===== src/rtl/keypad_input_stage_pkg.sv =====
// Shared definitions for the keypad input stage: FSM encoding and key indices.
package keypad_input_stage_pkg;

  // Request-builder FSM. Code 2'b11 is never entered on purpose and falls back to idle.
  typedef enum logic [1:0] {
    ST_IDLE       = 2'b00,
    ST_GOT_AMOUNT = 2'b01,
    ST_READY      = 2'b10,
    ST_UNUSED     = 2'b11
  } state_e;

  // Board push-button lanes
  localparam int NUM_KEYS   = 4;
  localparam int KEY_START  = 0;
  localparam int KEY_LOAD   = 1;
  localparam int KEY_SPARE  = 2;
  localparam int KEY_CANCEL = 3;

  // Slide-switch bank width
  localparam int SW_W = 10;

endpackage


===== src/rtl/keypad_input_stage_debounce.sv =====
// Per-key synchroniser, debounce counter and press-edge detector.
module key_debounce #(
  parameter int DEBOUNCE_CYCLES = 500000,
  parameter int CNT_W           = 19
) (
  input  logic clock,
  input  logic resetn,
  input  logic raw_n,
  output logic level,
  output logic press
);

  localparam logic [CNT_W-1:0] CNT_MAX = CNT_W'(DEBOUNCE_CYCLES - 1);

  logic             sync1_q, sync1_d;
  logic             sync2_q, sync2_d;
  logic [CNT_W-1:0] cnt_q, cnt_d;
  logic             level_q, level_d;
  logic             press_q, press_d;
  logic             armed_q, armed_d;
  logic             sample;

  assign sample = sync2_q;
  assign level  = level_q;
  assign press  = press_q;

  // The counter measures how long the sample has disagreed with the accepted level;
  // any return to agreement restarts it, so bounces shorter than the window vanish.
  // The synchroniser resets to "pressed" and presses are only reported once a
  // released level has been observed, so a key held through reset stays silent.
  always_comb begin
    sync1_d = raw_n;
    sync2_d = sync1_q;
    cnt_d   = cnt_q;
    level_d = level_q;
    press_d = 1'b0;
    armed_d = armed_q | (level_q & sample);
    if (sample == level_q) begin
      cnt_d = '0;
    end else if (cnt_q == CNT_MAX) begin
      cnt_d   = '0;
      level_d = sample;
      press_d = level_q & ~sample & armed_q;
    end else begin
      cnt_d = cnt_q + 1'b1;
    end
  end

  // State registers
  always_ff @(posedge clock or negedge resetn) begin
    if (!resetn) begin
      sync1_q <= 1'b0;
      sync2_q <= 1'b0;
      cnt_q   <= '0;
      level_q <= 1'b1;
      press_q <= 1'b0;
      armed_q <= 1'b0;
    end else begin
      sync1_q <= sync1_d;
      sync2_q <= sync2_d;
      cnt_q   <= cnt_d;
      level_q <= level_d;
      press_q <= press_d;
      armed_q <= armed_d;
    end
  end

endmodule


===== src/rtl/keypad_input_stage.sv =====
// Board-pin front end: debounced key pulses, switch capture and a held
// amount/player_key request toward main_control with valid/ack handshake.
module keypad_input_stage
  import keypad_input_stage_pkg::*;
#(
  parameter int DEBOUNCE_CYCLES = 500000,
  parameter int CNT_W           = 19,
  parameter int DATA_W          = 8
) (
  input  logic              clock,
  input  logic              resetn,
  input  logic [3:0]        key_n,
  input  logic [SW_W-1:0]   sw,
  input  logic              busy,
  input  logic              ack,
  output logic              start_pulse,
  output logic              load_pulse,
  output logic [DATA_W-1:0] amount,
  output logic [DATA_W-1:0] player_key,
  output logic              req_valid,
  output logic              input_error
);

  logic [NUM_KEYS-1:0] key_level;
  logic [NUM_KEYS-1:0] key_press;

  // One debouncer per push-button
  for (genvar g = 0; g < NUM_KEYS; g++) begin : g_key
    key_debounce #(
      .DEBOUNCE_CYCLES(DEBOUNCE_CYCLES),
      .CNT_W          (CNT_W)
    ) u_db (
      .clock (clock),
      .resetn(resetn),
      .raw_n (key_n[g]),
      .level (key_level[g]),
      .press (key_press[g])
    );
  end

  logic [SW_W-1:0] sw_s1_q, sw_s2_q;
  logic [DATA_W-1:0] sw_data;

  assign sw_data = sw_s2_q[DATA_W-1:0];

  // Two-flop synchroniser on the switch bank; the FSM only sees the second stage
  always_ff @(posedge clock or negedge resetn) begin
    if (!resetn) begin
      sw_s1_q <= '0;
      sw_s2_q <= '0;
    end else begin
      sw_s1_q <= sw;
      sw_s2_q <= sw_s1_q;
    end
  end

  state_e            state_q, state_d;
  logic [DATA_W-1:0] amount_q, amount_d;
  logic [DATA_W-1:0] player_key_q, player_key_d;
  logic              req_valid_q, req_valid_d;
  logic              start_pulse_q, start_pulse_d;
  logic              load_pulse_q, load_pulse_d;
  logic              input_error_q, input_error_d;
  logic              load_ok;

  // A load press is only honoured when main_control is idle; otherwise it is dropped
  assign load_ok = key_press[KEY_LOAD] & ~busy;

  // Next-state and output decode; cancel overrides everything except start
  always_comb begin
    state_d       = state_q;
    amount_d      = amount_q;
    player_key_d  = player_key_q;
    req_valid_d   = req_valid_q;
    start_pulse_d = key_press[KEY_START];
    load_pulse_d  = 1'b0;
    input_error_d = 1'b0;
    if (key_press[KEY_CANCEL]) begin
      state_d     = ST_IDLE;
      req_valid_d = 1'b0;
    end else begin
      case (state_q)
        ST_IDLE: begin
          req_valid_d = 1'b0;
          if (load_ok) begin
            if (sw_data == '0) begin
              input_error_d = 1'b1;
            end else begin
              amount_d     = sw_data;
              load_pulse_d = 1'b1;
              state_d      = ST_GOT_AMOUNT;
            end
          end
        end
        ST_GOT_AMOUNT: begin
          req_valid_d = 1'b0;
          if (load_ok) begin
            player_key_d = sw_data;
            load_pulse_d = 1'b1;
            req_valid_d  = 1'b1;
            state_d      = ST_READY;
          end
        end
        ST_READY: begin
          req_valid_d = 1'b1;
          if (ack) begin
            req_valid_d = 1'b0;
            state_d     = ST_IDLE;
          end
        end
        default: begin
          req_valid_d = 1'b0;
          state_d     = ST_IDLE;
        end
      endcase
    end
  end

  // FSM state and registered outputs
  always_ff @(posedge clock or negedge resetn) begin
    if (!resetn) begin
      state_q       <= ST_IDLE;
      amount_q      <= '0;
      player_key_q  <= '0;
      req_valid_q   <= 1'b0;
      start_pulse_q <= 1'b0;
      load_pulse_q  <= 1'b0;
      input_error_q <= 1'b0;
    end else begin
      state_q       <= state_d;
      amount_q      <= amount_d;
      player_key_q  <= player_key_d;
      req_valid_q   <= req_valid_d;
      start_pulse_q <= start_pulse_d;
      load_pulse_q  <= load_pulse_d;
      input_error_q <= input_error_d;
    end
  end

  assign start_pulse = start_pulse_q;
  assign load_pulse  = load_pulse_q;
  assign amount      = amount_q;
  assign player_key  = player_key_q;
  assign req_valid   = req_valid_q;
  assign input_error = input_error_q;

  // Spare key, debounced levels and upper switches have no consumer here
  logic unused_bits;
  assign unused_bits = ^{key_level, key_press[KEY_SPARE], sw_s2_q[SW_W-1:DATA_W]};

endmodule


===== config.mk =====
export PLATFORM = asap7
export DESIGN_NAME = keypad_input_stage
export DESIGN_NICKNAME = d
export VERILOG_FILES = /design/src/rtl/keypad_input_stage_pkg.sv /design/src/rtl/keypad_input_stage_debounce.sv /design/src/rtl/keypad_input_stage.sv
export SDC_FILE = /design/constraint.sdc
export NUM_CORES = 1
export LEC_CHECK = 0
export BUFFER_PORTS_ARGS = -buffer_cell BUFx2_ASAP7_75t_R
export CORE_MARGIN = 1
export CORE_UTILIZATION = 45
export CORNER = BC
export DETAILED_ROUTE_END_ITERATION = 10
export GPL_TIMING_DRIVEN = 0
export SLEW_MARGIN = 15
export SYNTH_ARGS = -nofsm -noshare
export SYNTH_HDL_FRONTEND = slang
export SYNTH_SLANG_ARGS = --single-unit

===== constraint.sdc =====
# times in ps, capacitances in fF
create_clock -name clock -period 530 [get_ports clock]
set_input_delay 159 -clock clock [delete_from_list [all_inputs] [get_ports clock]]
set_output_delay 159 -clock clock [all_outputs]
set_load 3 [all_outputs]

======== Word-level counts from Yosys, hierarchy flattened ========
Index checks and enable logic that the tools add are counted.
storage, ports and cells
  bits in registers ....................... 110
  output and inout bits ................... 20
  bits of input ports ..................... 18
  word-level logic and storage cells ...... 102
cells by class
  bitwise logic cells ..................... 22
  $add $sub $neg .......................... 3
  equal/unequal tests ..................... 12
  reductions and logical operators ........ 8
  mux-type cells .......................... 30
operators by type and width
  cell                     count
  $mux W19                 6
  $add A19 B1 Y19 const B  3
  $eq A19 B19 Y1 const B   3
  $mux W1                  16
  $ne A3 B2 Y1 const B     4
  $and A1 B1 Y1            10
  $mux W2                  5
  $not A1 Y1               9
  $logic_not A8 Y1         1
  $reduce_and A4 Y1        2
  $pmux W2 S3              1
  $reduce_and A2 Y1        3
  $pmux W1 S2              2
  $eq A1 B1 Y1             3
  $or A1 B1 Y1             3
  $reduce_and A3 Y1        1
  $eq A2 B1 Y1 const B     1
  $eq A2 B2 Y1 const B     1
  $logic_not A2 Y1         1

======== Logic depth before layout (Yosys ltp) ========
Gate-level depths: netlist (run 1).
  depth in word-level cells ............... 5
  mapped depth ............................ 6
  mapped depth without buffers ............ 5

======== Cells and area by module ========
From an unflattened synthesis (run 1), not the netlist that was laid out.
second synthesis, totals
  cell total of the unflattened synthesis .. 434
  area total of the unflattened synthesis .. 73.410 um2
by module, submodules not included
  module              cells an instance  area an instance (um2)  instances  sequential area each (um2)
  key_debounce        104                17.350                  3          9.098
  keypad_input_stage  122                21.360                  1          14.405

======== Least setup slack after synthesis (run 1) ========
Ideal clock, no wire load.
  kind .................................... in2reg
  start point ............................. input port busy
  end point ............................... register player_key_q[0], in the netlist player_key[0]
  slack ................................... 254.5 ps
  arrival ................................. 260.8 ps
  required time ........................... 515.3 ps
  cell stages on the path ................. 5
  library setup time ...................... 14.7 ps
  path buffers ............................ 2
  cells stage by stage .................... NOR2x1 -> AND4x1 -> BUFx2 -> BUFx2 -> OA21x2
on the way
  word-level cells in the longest chain between the ends .. 3
ends and longest elaborated chain
  what                         RTL line                   source
  from (decl)                  keypad_input_stage.sv:14   input logic busy,
  $not A1 Y1                   keypad_input_stage.sv:67   assign load_ok = key_press[KEY_LOAD] & ~busy;
  $and A1 B1 Y1                keypad_input_stage.sv:67
  $reduce_and A3 Y1 (no line)  --
  to (signal assigned)         keypad_input_stage.sv:132  player_key_q <= player_key_d;
  to (decl)                    keypad_input_stage.sv:59   logic [DATA_W-1:0] player_key_q, player_key_d;
Every way passes these cells.
A chain may end at the register's enable or synchronous reset.

======== Final worst setup path (run 1) ========
  start point ............................. register amount_q[2], in the netlist amount[2]
  end point ............................... output port amount[2]
RTL lines
  what                    RTL line                   source
  from (decl)             keypad_input_stage.sv:58   logic [DATA_W-1:0] amount_q, amount_d;
  from (signal assigned)  keypad_input_stage.sv:131  amount_q <= amount_d;
  to (decl)               keypad_input_stage.sv:18   output logic [DATA_W-1:0] amount,
No word-level cell between the ends.

==> results by group, run 1 <==
Cells and area
  – # diodes: 0
  – Fin nets: 601
  – Fill count: 796
  – Post-layout util: 54.34%
  – Proportion of layout cells with a drive suffix above 1: 20.58%
  – Area Growth Syn to Fin: 17.49%

CTS
  – Clock sinks: 110
  – Hold buffers post-CTS: 0
  – Worst skew pair latency: 51 ps
  – Resize count post-CTS: 0
  – Num CTS Buffers: 9
  – CTS H-tree lvls: 3
  – Clock buffer depth: 2
  – Clock transition at the registers of the reported paths: 23 ps
  – CTS root buf: BUFx4
  – Postcts setup bufs: 0
  – CTS tree: built

Routing
  – M4 wire len: 59 um
  – Post-route ant nets: 0
  – Total wire length: 1068 um
  – DR WL/cell: 1.575 um
  – Via density: ~6.2
  – Via count: 4,194
  – Post-route DRC violation count: 0
  – First-pass DRT Iterations: 3
  – WL M3: roughly 540 um
  – 1st-iter DRT viols: 101
  – Wl on M2: 444 um

Logic synthesis
  – Seq cells post-synth: between 100 and 150
  – Primary FF master, synth: DFFASRHQNx1
  – Synthesized area: approximately 70 um2
  – Distinct cells, synth: 29
  – Syn Inst Count: 427
  – Post-synthesis async set-or-reset flop share: 100.0%
  – Syn_area_per_cell: 0.1635 um2
  – Seq/Total Area, Yosys: 59.75%
  – Number of synthesis warnings: 1

Floorplanning
  – DIE HEIGHT: between 10 and 15 um
  – Row Count: 45
  – Die width: 14.45 um
  – Starting density of the core: 46.25%
  – IO Count: 38
  – CORE AREA: 150.9 um2
  – DIE AREA: 208.9 um2

Critical path
  – Worst path max stage delay: 48 ps
  – Delay-heaviest family, CP: flip-flops
  – Critical path class: reg -> out
  – Critical path buffers and inverters: 2
  – CP Launch Type: flip-flop
  – CP required: 371 ps
  – Max stage delay cell, worst path: DFFASRHQNx1
  – Critical Path End Type: primary output
  – Crit path DAT: 126 ps
  – Worst Path Max Fanout: 2
  – Crit path cell chain: INVx1, BUFx2

STA
  – Fmax: about 3.5 GHz
  – Tcrit/Tclk final: between 50% and 60%
  – RSZ-0062 raised after global routing: false
  – Worst Max-Slew Pin Slew: 83.86 ps
  – Hold slack final: roughly 28 ps
  – Slew Limit Headroom: 73.79%
  – Max Clock Skew: 4.137 ps
  – Final Max Tran Viols: 0
  – Final min period: 285.1 ps
  – Setup_tns: 0 ps
  – Final setup viols: 0
  – Final worst slack: between 200 and 250 ps
  – Final hold vios: 0

Place
  – Port Buffer Count: 34
  – HPWL after detailed placement: 760.8 um
  – Pre-CTS setup slack: 229.0 ps
  – Routability cong.: 0.5225

Power
  – Sequential power share: between 50% and 60%
  – Clock Power Share: between 40% and 50%
  – Internal power: 0.2697 mW
  – Worst vdd ir: about 0.0018 V
  – Sw Share: 33.10%
  – Logic gate share of total power: 7.3%
  – Switching Power: 0.1335 mW
  – Cell Pwr Density: 4918 mW/mm2
  – Leak pwr: around 36 nW

Global routing
  – Vias in the first global route: 3,930
  – GR Util All Layers: 6.594%
  – Largest net degree at the start of global routing: 51
  – Global-route wire length before repair: 1816 um
  – Gr ovfl total: 0

Min path
  – Min-delay worst type: reg -> reg

Run
  – Max Cap Viol: 0

Run status
  – Status: completed
==> per-stage QoR <==
step	power, mW	cell area, um2	std cells
2_1_floorplan	0.2276	74.56	536
3_3_place_gp	0.2382	79.67	660
3_5_place_dp	0.2402	80.32	662
4_1_cts	0.4065	82.00	678
5_1_grt	0.4183	82.00	678
6_report	0.4032	82.00	678
==> logic make-up after synthesis <==
logic type      count (synthesis)  synth area share, %
flops                         110                59.75
buf+inv                        68                4.826
xor+xnor                       15                3.489
compound gates                 38                6.121
other cells                     1              0.06267
simple gates                  195                25.76
==> state kept, by name (all words and copies together) (netlist names), 2 cells and up <==
name and cells:
g_key.u_db.sync1_q 3, player_key 8, g_key.u_db.cnt_q 57, state_q 2
g_key.u_db.armed_q 3, sw_s2_q 8, sw_s1_q 8, g_key.u_db.level 3
amount 8, g_key.u_db.press 3, g_key.u_db.sample 3
==> routing by layer <==
metal	GRT usage, %	share of wire (%)	vias to the layer above
M7	0	0	-
M6	0	0	0
M5	2.181	2.5	2
M4	2.075	5.5	27
M3	13.27	50	136
M2	14.88	42	2416
M1	-	-	1613
==> synthesized netlist by cell type (all sizes together), types with 6 or more instances <==
cell / number / area [um2]
AND3: 49 / 4.301
AND4: 16 / 1.633
XOR2: 12 / 1.925
AND2: 14 / 1.341
AOI21: 9 / 1.050
NAND2: 44 / 3.849
OR2: 18 / 1.575
DFFASRHQN: 110 / 41.70
OAI21: 15 / 1.750
OR3: 22 / 1.925
OA21: 10 / 1.021
BUF: 10 / 0.8311
NOR2: 9 / 0.7873
AND5: 6 / 0.6998
OR4: 12 / 1.225
INV: 58 / 2.537
==> power groups by stage <==
| stage | logic (mW) | clock network, mW | registers, mW |
|---|---|---|---|
| after global routing | 0.0313 | 0.182 | 0.205 |
| after floorplan | 0.0175 | 0 | 0.210 |
| final | 0.0292 | 0.170 | 0.204 |
| after CTS | 0.0293 | 0.173 | 0.204 |
| after detailed placement | 0.0293 | 0 | 0.211 |
| after global placement | 0.0269 | 0 | 0.211 |
==> layout by cell type, fill, tap and decap left out, types with 6 or more instances in the layout <==
cell type,count
AND3x1,48
OR2x2,18
NAND2x1,44
XOR2x2,12
OA21x2,10
INVx1,58
BUFx2,40
AND5x1,6
DFFASRHQNx1,110
AOI21x1,9
OR4x1,12
AND2x2,12
OAI21x1,15
BUFx4,9
NOR2x1,9
TIEHIx1,110
AND4x1,16
OR3x1,22
==> final timing paths <==
kind                                         from                      end  slack, ps  depth (start not counted)
max                                     amount[2]                amount[2]        245                          2
min                                    sw_s1_q[7]               sw_s2_q[7]         28                          1
max reg2reg                g_key[0].u_db.cnt_q[0]  g_key[0].u_db.cnt_q[18]        280                          6
min reg2reg                            sw_s1_q[7]               sw_s2_q[7]         28                          1
max in group asynchronous                  resetn      g_key[0].u_db.level        343                          2
min in group asynchronous                  resetn                amount[1]        107                          1
==> final cells by class <==
class / instances / area [um2] / area share [%]
plain buffers: 10 / 0.8311 / 1.014
clock buffers: 10 / 1.152 / 1.405
clock inverters: 6 / 0.5249 / 0.6401
inverters: 58 / 2.537 / 3.094
multi-input cells: 248 / 24.68 / 30.10
flip-flops and latches: 110 / 41.70 / 50.85
well taps: 90 / 2.624 / 3.201
tie cells: 110 / 4.811 / 5.868
repair buffers: 36 / 3.135 / 3.823
No activity file was read; power rests on OpenSTA's default activity.
==> run 2, diff against run 1 <==
- ABC_AREA: not set -> 1
- clock period: 530 -> 280 ps (I/O delays scaled with it)
==> results by group, run 2 <==
Critical path
  – Critical Path End Type: primary output
  – FF-to-FF path depth: 7 (+1)
  – Worst Path Max Fanout: 2 (unchanged)
  – Critical path class: reg -> out
  – Register-to-register setup slack: 84 ps (-196 ps)
  – Crit path DAT: 127 ps (about the same)
  – CP required: 196 ps (-175 ps)
  – CP Launch Type: flip-flop

STA
  – Final hold vios: 0 (unchanged)
  – Worst Max-Slew Pin Slew: 78.78 ps (-5.084 ps)
  – Max Clock Skew: 4.278 ps (+0.1410 ps)
  – Slew Limit Headroom: 75.38% (+1.6 points)
  – RSZ-0062 raised after global routing: false
  – Tcrit/Tclk final: 75.45%
  – Fmax: 4.734 GHz
  – Final Max Tran Viols: 0 (unchanged)
  – Final setup viols: 0 (unchanged)
  – Final min period: 211.3 ps
  – Final worst slack: 68.74 ps (-176.2 ps)

CTS
  – CTS root buf: BUFx4
  – Clock transition at the registers of the reported paths: 24 ps (about the same)
  – CTS H-tree lvls: 3 (unchanged)
  – Worst skew pair latency: 51 ps (about the same)
  – Clock sinks: 110 (unchanged)
  – Clock buffer depth: 2 (unchanged)
  – Hold buffers post-CTS: 0 (unchanged)
  – Resize count post-CTS: 0 (unchanged)
  – CTS tree: built
  – Num CTS Buffers: 9 (unchanged)
  – Postcts setup bufs: 0 (unchanged)

Routing
  – Via count: 4,687 (+12%)
  – Via density: 5.866 (-5.2%)
  – Wl on M2: 506 um (+14%)
  – M4 wire len: 58 um (-1.7%)
  – Total wire length: 1212 um (+13%)
  – 1st-iter DRT viols: 85 (-16%)
  – DR WL/cell: 1.517 um (-3.7%)
  – Post-route ant nets: 0 (unchanged)
  – Post-route DRC violation count: 0 (unchanged)
  – WL M3: 614 um (+14%)
  – First-pass DRT Iterations: 4 (+1)

Global routing
  – Largest net degree at the start of global routing: 51 (unchanged)
  – Global-route wire length before repair: 2085 um (+15%)
  – GR Util All Layers: 6.859% (+0.27 points)
  – Vias in the first global route: 4,645 (+18%)
  – Gr ovfl total: 0 (unchanged)

Cells and area
  – # diodes: 0 (unchanged)
  – Most frequent cells in the layout: DFFASRHQNx1, TIEHIx1, INVx1
  – Largest register FFs: 57 (unchanged)
  – Proportion of layout cells with a drive suffix above 1: 17.92% (-2.7 points)
  – Top reg by flops: g_key.u_db.cnt_q
  – Area Growth Syn to Fin: 15.56%
  – Post-layout util: 53.56% (-0.78 points)
  – Fin nets: 716 (+19%)

Floorplanning
  – Row Count: 48 (+6.7%)
  – DIE AREA: 233.8 um2 (+12%)
  – Starting density of the core: 46.35% (+0.10 points)
  – IO Count: 38 (unchanged)
  – CORE AREA: 171.5 um2 (+14%)
  – DIE HEIGHT: 15.29 um (+5.8%)
  – Die width: 15.29 um (+5.8%)

Power
  – Leak pwr: 41.38 nW (+14%)
  – Cell Pwr Density: 8409 mW/mm2 (+71%)
  – Worst vdd ir: 0.003121 V (+74%)
  – Overall power: 0.7723 mW (+92%)

Logic synthesis
  – Distinct cells, synth: 27 (-6.9%)
  – Area contributors post-synth: DFFASRHQNx1, NOR2x1, INVx1, NAND2x1, AND3x1
  – Seq cells post-synth: 110 (unchanged)
  – Syn Inst Count: 542 (+27%)
  – Share of the synthesized area in the top cell type: 52.47% (-7.3 points)
  – Most frequent cells after synthesis: DFFASRHQNx1, INVx1, NOR2x1
  – Post-synthesis async set-or-reset flop share: 100.0% (unchanged)
  – Number of synthesis warnings: 1 (unchanged)
  – Post-synth top area cell: DFFASRHQNx1
  – Seq/Total Area, Yosys: 52.47% (-7.3 points)
  – Cell with the most instances after synthesis: DFFASRHQNx1
  – Synthesized area: 79.48 um2 (+14%)
  – Primary FF master, synth: DFFASRHQNx1
  – Syn_area_per_cell: 0.1466 um2 (-10%)

Place
  – HPWL after detailed placement: 911 um (+20%)
  – Pre-CTS setup slack: 47.52 ps (-181.5 ps)
  – Routability cong.: 0.5419 (+3.7%)
  – Port Buffer Count: 34 (unchanged)

Min path
  – Hold path depth: 1 (unchanged)
  – Min-delay worst type: reg -> reg

Run status
  – Status: completed

Run
  – Max Cap Viol: 0 (unchanged)
[run 2: cell types whose count changed in the layout (fill, tap and decap cells not counted), sizes merged, moves of 14 or more]
cell and change:
AO21 +25, OR2 -15, NAND2 +14, OR3 -19, INV +48, NOR2 +71
[run 2: final timing paths]
path	end	start
worst max-delay path	amount[4]	amount[4]
worst min register to register	sw_s2_q[6]	sw_s1_q[6]
max in group asynchronous	g_key[1].u_db.level	resetn
worst max register to register	g_key[1].u_db.cnt_q[13]	g_key[1].u_db.cnt_q[0]
min in group asynchronous	g_key[0].u_db.cnt_q[16]	resetn
worst min-delay path	sw_s2_q[6]	sw_s1_q[6]
[run 2: power breakdown]
part	total [mW]	switching (mW)	internal [mW]
logic	0.0580	0.0427	0.0153
registers	0.394	0.00810	0.386
clock network	0.321	0.205	0.116
total	0.772	0.256	0.517
[run 2: final cells by class]
cell class                      count  area (um2)
Fill cell                         917       79.62
Sequential cell                   110       41.70
Multi-Input combinational cell    321       32.62
Tie cell                          110       4.811
Inverter                          106       4.739
Timing Repair Buffer               36       3.135
Tap cell                           96       2.799
Clock buffer                       10       1.152
Clock inverter                      6      0.5103
Buffer                              4      0.3791
[run 2: critical path: stages, from the launching register on]
cell         delay, ps
DFFASRHQNx1         49
INVx1                9
BUFx2               17
[run 2: layer usage]
layer	share of wire, %	track usage [%]
M2	42	15.48
M6	0	0
M4	4.8	2.309
M5	2.6	1.797
M7	0	0
M3	51	14.04
[run 2: cell families (layout without fill, tap and decap cells)]
group                     after synthesis  after routing  synth area share [%]
DFF                                   110            110                 52.47
xor gates and xnor gates                9              9                 1.816
AOI/OAI and AO/OA                      72             72                 9.466
and+or+nand+nor                       240            240                 29.76
buffers and inverters                 110            162                 6.439
other                                   1            110               0.05504
[run 2: metrics by stage]
step           hold slack, ps  area, um2  std cells  setup TNS, ps
3_3_place_gp            31.12      89.52        781         -15.32
4_1_cts                 26.64      91.84        799              0
5_1_grt                 24.46      91.84        799              0
2_1_floorplan           30.83      84.24        651              0
6_report                28.19      91.84        799              0
3_5_place_dp            31.18      90.18        783              0
==> run 3, diff against run 2 <==
- PLACE_DENSITY: not set -> 0.66
- clock period: 280 -> 192 ps (I/O delays scaled with it)
==> results by group, run 3 (synthesis results as in run 2) <==
Critical path
  – Worst Path Max Fanout: 6 (+4)
  – Critical path buffers and inverters: 0 (-2)
  – R2R Path Start: g_key[1].u_db.cnt_q[2]
  – Worst path max stage delay: 52 ps (+3 ps)
  – Register-to-register setup slack: 5 ps (-79 ps)
  – Crit path DAT: 225 ps (+97 ps)
  – Max stage delay cell, worst path: DFFASRHQNx1
  – Critical path class: reg -> reg
  – Critical path origin: g_key[1].u_db.cnt_q[2]
  – CP Launch Type: flip-flop
  – CP required: 230 ps (+34 ps)
  – Delay-heaviest family, CP: simple AND/OR/NAND/NOR gates
  – Levels on crit path: 7 (+5)
  – Crit Reg-Reg Endpoint: g_key[1].u_db.cnt_q[13]
  – FF-to-FF path depth: 7 (unchanged)
  – Worst setup endpoint: g_key[1].u_db.cnt_q[13]
  – Crit path cell chain: NOR2x1, NAND2x2, NOR2x2, NAND2x2, NOR2x1, XOR2x2, NOR2x2
  – Critical Path End Type: flip-flop

STA
  – Final min period: 186.6 ps
  – Slew Limit Headroom: 75.45% (about the same)
  – Fmax: between 5 and 6 GHz
  – Max Clock Skew: 4.395 ps (+0.1169 ps)
  – Final Max Tran Viols: 0 (unchanged)
  – Final hold vios: 0 (unchanged)
  – Worst Max-Slew Pin Slew: 78.57 ps (-0.2084 ps)
  – Tcrit/Tclk final: 97.18%
  – Final setup viols: 0 (unchanged)

Cells and area
  – Area Growth Syn to Fin: 19.68%
  – Fill count: 908 (-0.98%)
  – Proportion of layout cells with a drive suffix above 1: 21.63% (+3.7 points)
  – Post-layout util: 55.48% (+1.9 points)
  – Fin nets: 748 (+4.5%)
  – # diodes: 0 (unchanged)
  – Most frequent cells in the layout: DFFASRHQNx1, TIEHIx1, INVx1
  – Top reg by flops: g_key.u_db.cnt_q
  – Post-route cell area: 95.12 um2 (+3.6%)
  – Largest register FFs: 57 (unchanged)

Power
  – Worst vdd ir: 0.003841 V (+23%)
  – Cell Pwr Density: 12,180 mW/mm2 (+45%)
  – Switching Power: 0.3899 mW (+53%)
  – Logic gate share of total power: 8.3% (+0.8 points)
  – Sequential power share: 49.5% (-1.5 points)
  – Clock Power Share: 42.1% (+0.6 points)
  – Leak pwr: 44.54 nW (+7.6%)
  – Sw Share: 33.66% (+0.57 points)
  – Internal power: 0.7685 mW (+49%)

Global routing
  – Largest net degree at the start of global routing: 46 (-9.8%)
  – GR Util All Layers: 6.634% (-0.23 points)
  – Global-route wire length before repair: 2029 um (-2.7%)
  – Gr ovfl total: 0 (unchanged)
  – Vias in the first global route: 4,520 (-2.7%)

Min path
  – Min-delay worst type: in -> async

Routing
  – 1st-iter DRT viols: 87 (+2.4%)
  – DR WL/cell: 1.473 um (-2.9%)
  – Via count: 4,860 (+3.7%)
  – Total wire length: 1224 um (+0.99%)
  – Via density: 5.848 (-0.30%)
  – First-pass DRT Iterations: 4 (unchanged)
  – Post-route DRC violation count: 0 (unchanged)
  – Post-route ant nets: 0 (unchanged)

CTS
  – CTS H-tree lvls: 3 (unchanged)
  – CTS root buf: BUFx4
  – Clock buffer depth: 2 (unchanged)
  – Worst skew pair latency: 52 ps (about the same)
  – Num CTS Buffers: 9 (unchanged)
  – Clock sinks: 110 (unchanged)
  – Clock transition at the registers of the reported paths: 24 ps (about the same)
  – CTS tree: built

Place
  – HPWL after detailed placement: 917.3 um (+0.69%)
  – Placed cell areas: 90.18 um2 (unchanged)
  – Routability cong.: 0.5325 (-1.7%)
  – Port Buffer Count: 34 (unchanged)

Run
  – Max Cap Viol: 0 (unchanged)

Floorplanning
  – Die width: 15.29 um (unchanged)
  – Starting density of the core: 46.35% (unchanged)
  – DIE HEIGHT: 15.29 um (unchanged)
  – Row Count: 48 (unchanged)
  – DIE AREA: 233.8 um2 (unchanged)
  – IO Count: 38 (unchanged)
  – CORE AREA: 171.5 um2 (unchanged)

Run status
  – Status: completed
[run 3: changes by cell type in the layout (fill, tap and decap cells not counted), sizes merged]
cell     before  now
CKINVDC       0    2
INV         112  110
BUF          50   82
[run 3: area by class of cell]
class / instances / area [um2] / area share, %
Sequential cell: 110 / 41.70 / 43.84
Multi-Input combinational cell: 321 / 32.67 / 34.35
Timing Repair Buffer: 68 / 5.832 / 6.131
Tie cell: 110 / 4.811 / 5.058
Inverter: 106 / 4.739 / 4.982
Tap cell: 96 / 2.799 / 2.943
Clock buffer: 10 / 1.152 / 1.211
Clock inverter: 6 / 1.035 / 1.088
Buffer: 4 / 0.3791 / 0.3985
[run 3: worst min-delay path by stage]
stage                          startpoint                       to  slack, ps
global placement               sw_s1_q[7]               sw_s2_q[7]         31
detailed placement             sw_s1_q[3]               sw_s2_q[3]         31
CTS                              key_n[0]    g_key[0].u_db.sync1_q        0.6
global route                       resetn  g_key[1].u_db.cnt_q[17]          4
finish                             resetn  g_key[1].u_db.cnt_q[17]          7
floorplan           g_key[0].u_db.sync1_q     g_key[0].u_db.sample         31
[run 3: metrics by stage]
stage	setup TNS, ps	setup slack [ps]	std cells	hold WS (ps)	total power [mW]
after floorplan	0	10.83	651	30.83	0.6426
after global placement	-455.6	-62.84	781	31.29	0.6719
after detailed placement	-36.20	-13.22	783	31.46	0.6769
after CTS	0	0.1213	800	0.6156	1.161
after global routing	-1.465	-1.415	831	3.973	1.200
final	0	5.412	831	7.014	1.159
[run 3: power by group through the flow]
stage,clock network [mW],logic [mW],registers (mW)
2_1_floorplan,0,0.0513,0.591
3_3_place_gp,0,0.0779,0.594
3_5_place_dp,0,0.0843,0.593
4_1_cts,0.501,0.0854,0.574
5_1_grt,0.523,0.103,0.575
6_report,0.488,0.0964,0.574
[run 3: timing repair]
action	CTS	global route
hold endpoints to repair	0	11
setup buffers	1	20
pin swaps	1	8
resized for setup	0	1
hold buffers	0	11
setup endpoints to repair	1	12
[run 3: routing by layer]
layer | global-route usage, % | vias to the layer above | wire length, um
M1 | - | 1944 | -
M2 | 14.51 | 2740 | 484
M3 | 14.01 | 146 | 653
M4 | 1.898 | 30 | 58
M5 | 2.028 | 0 | 27
M6 | 0 | 0 | 0
M7 | 0 | - | 0
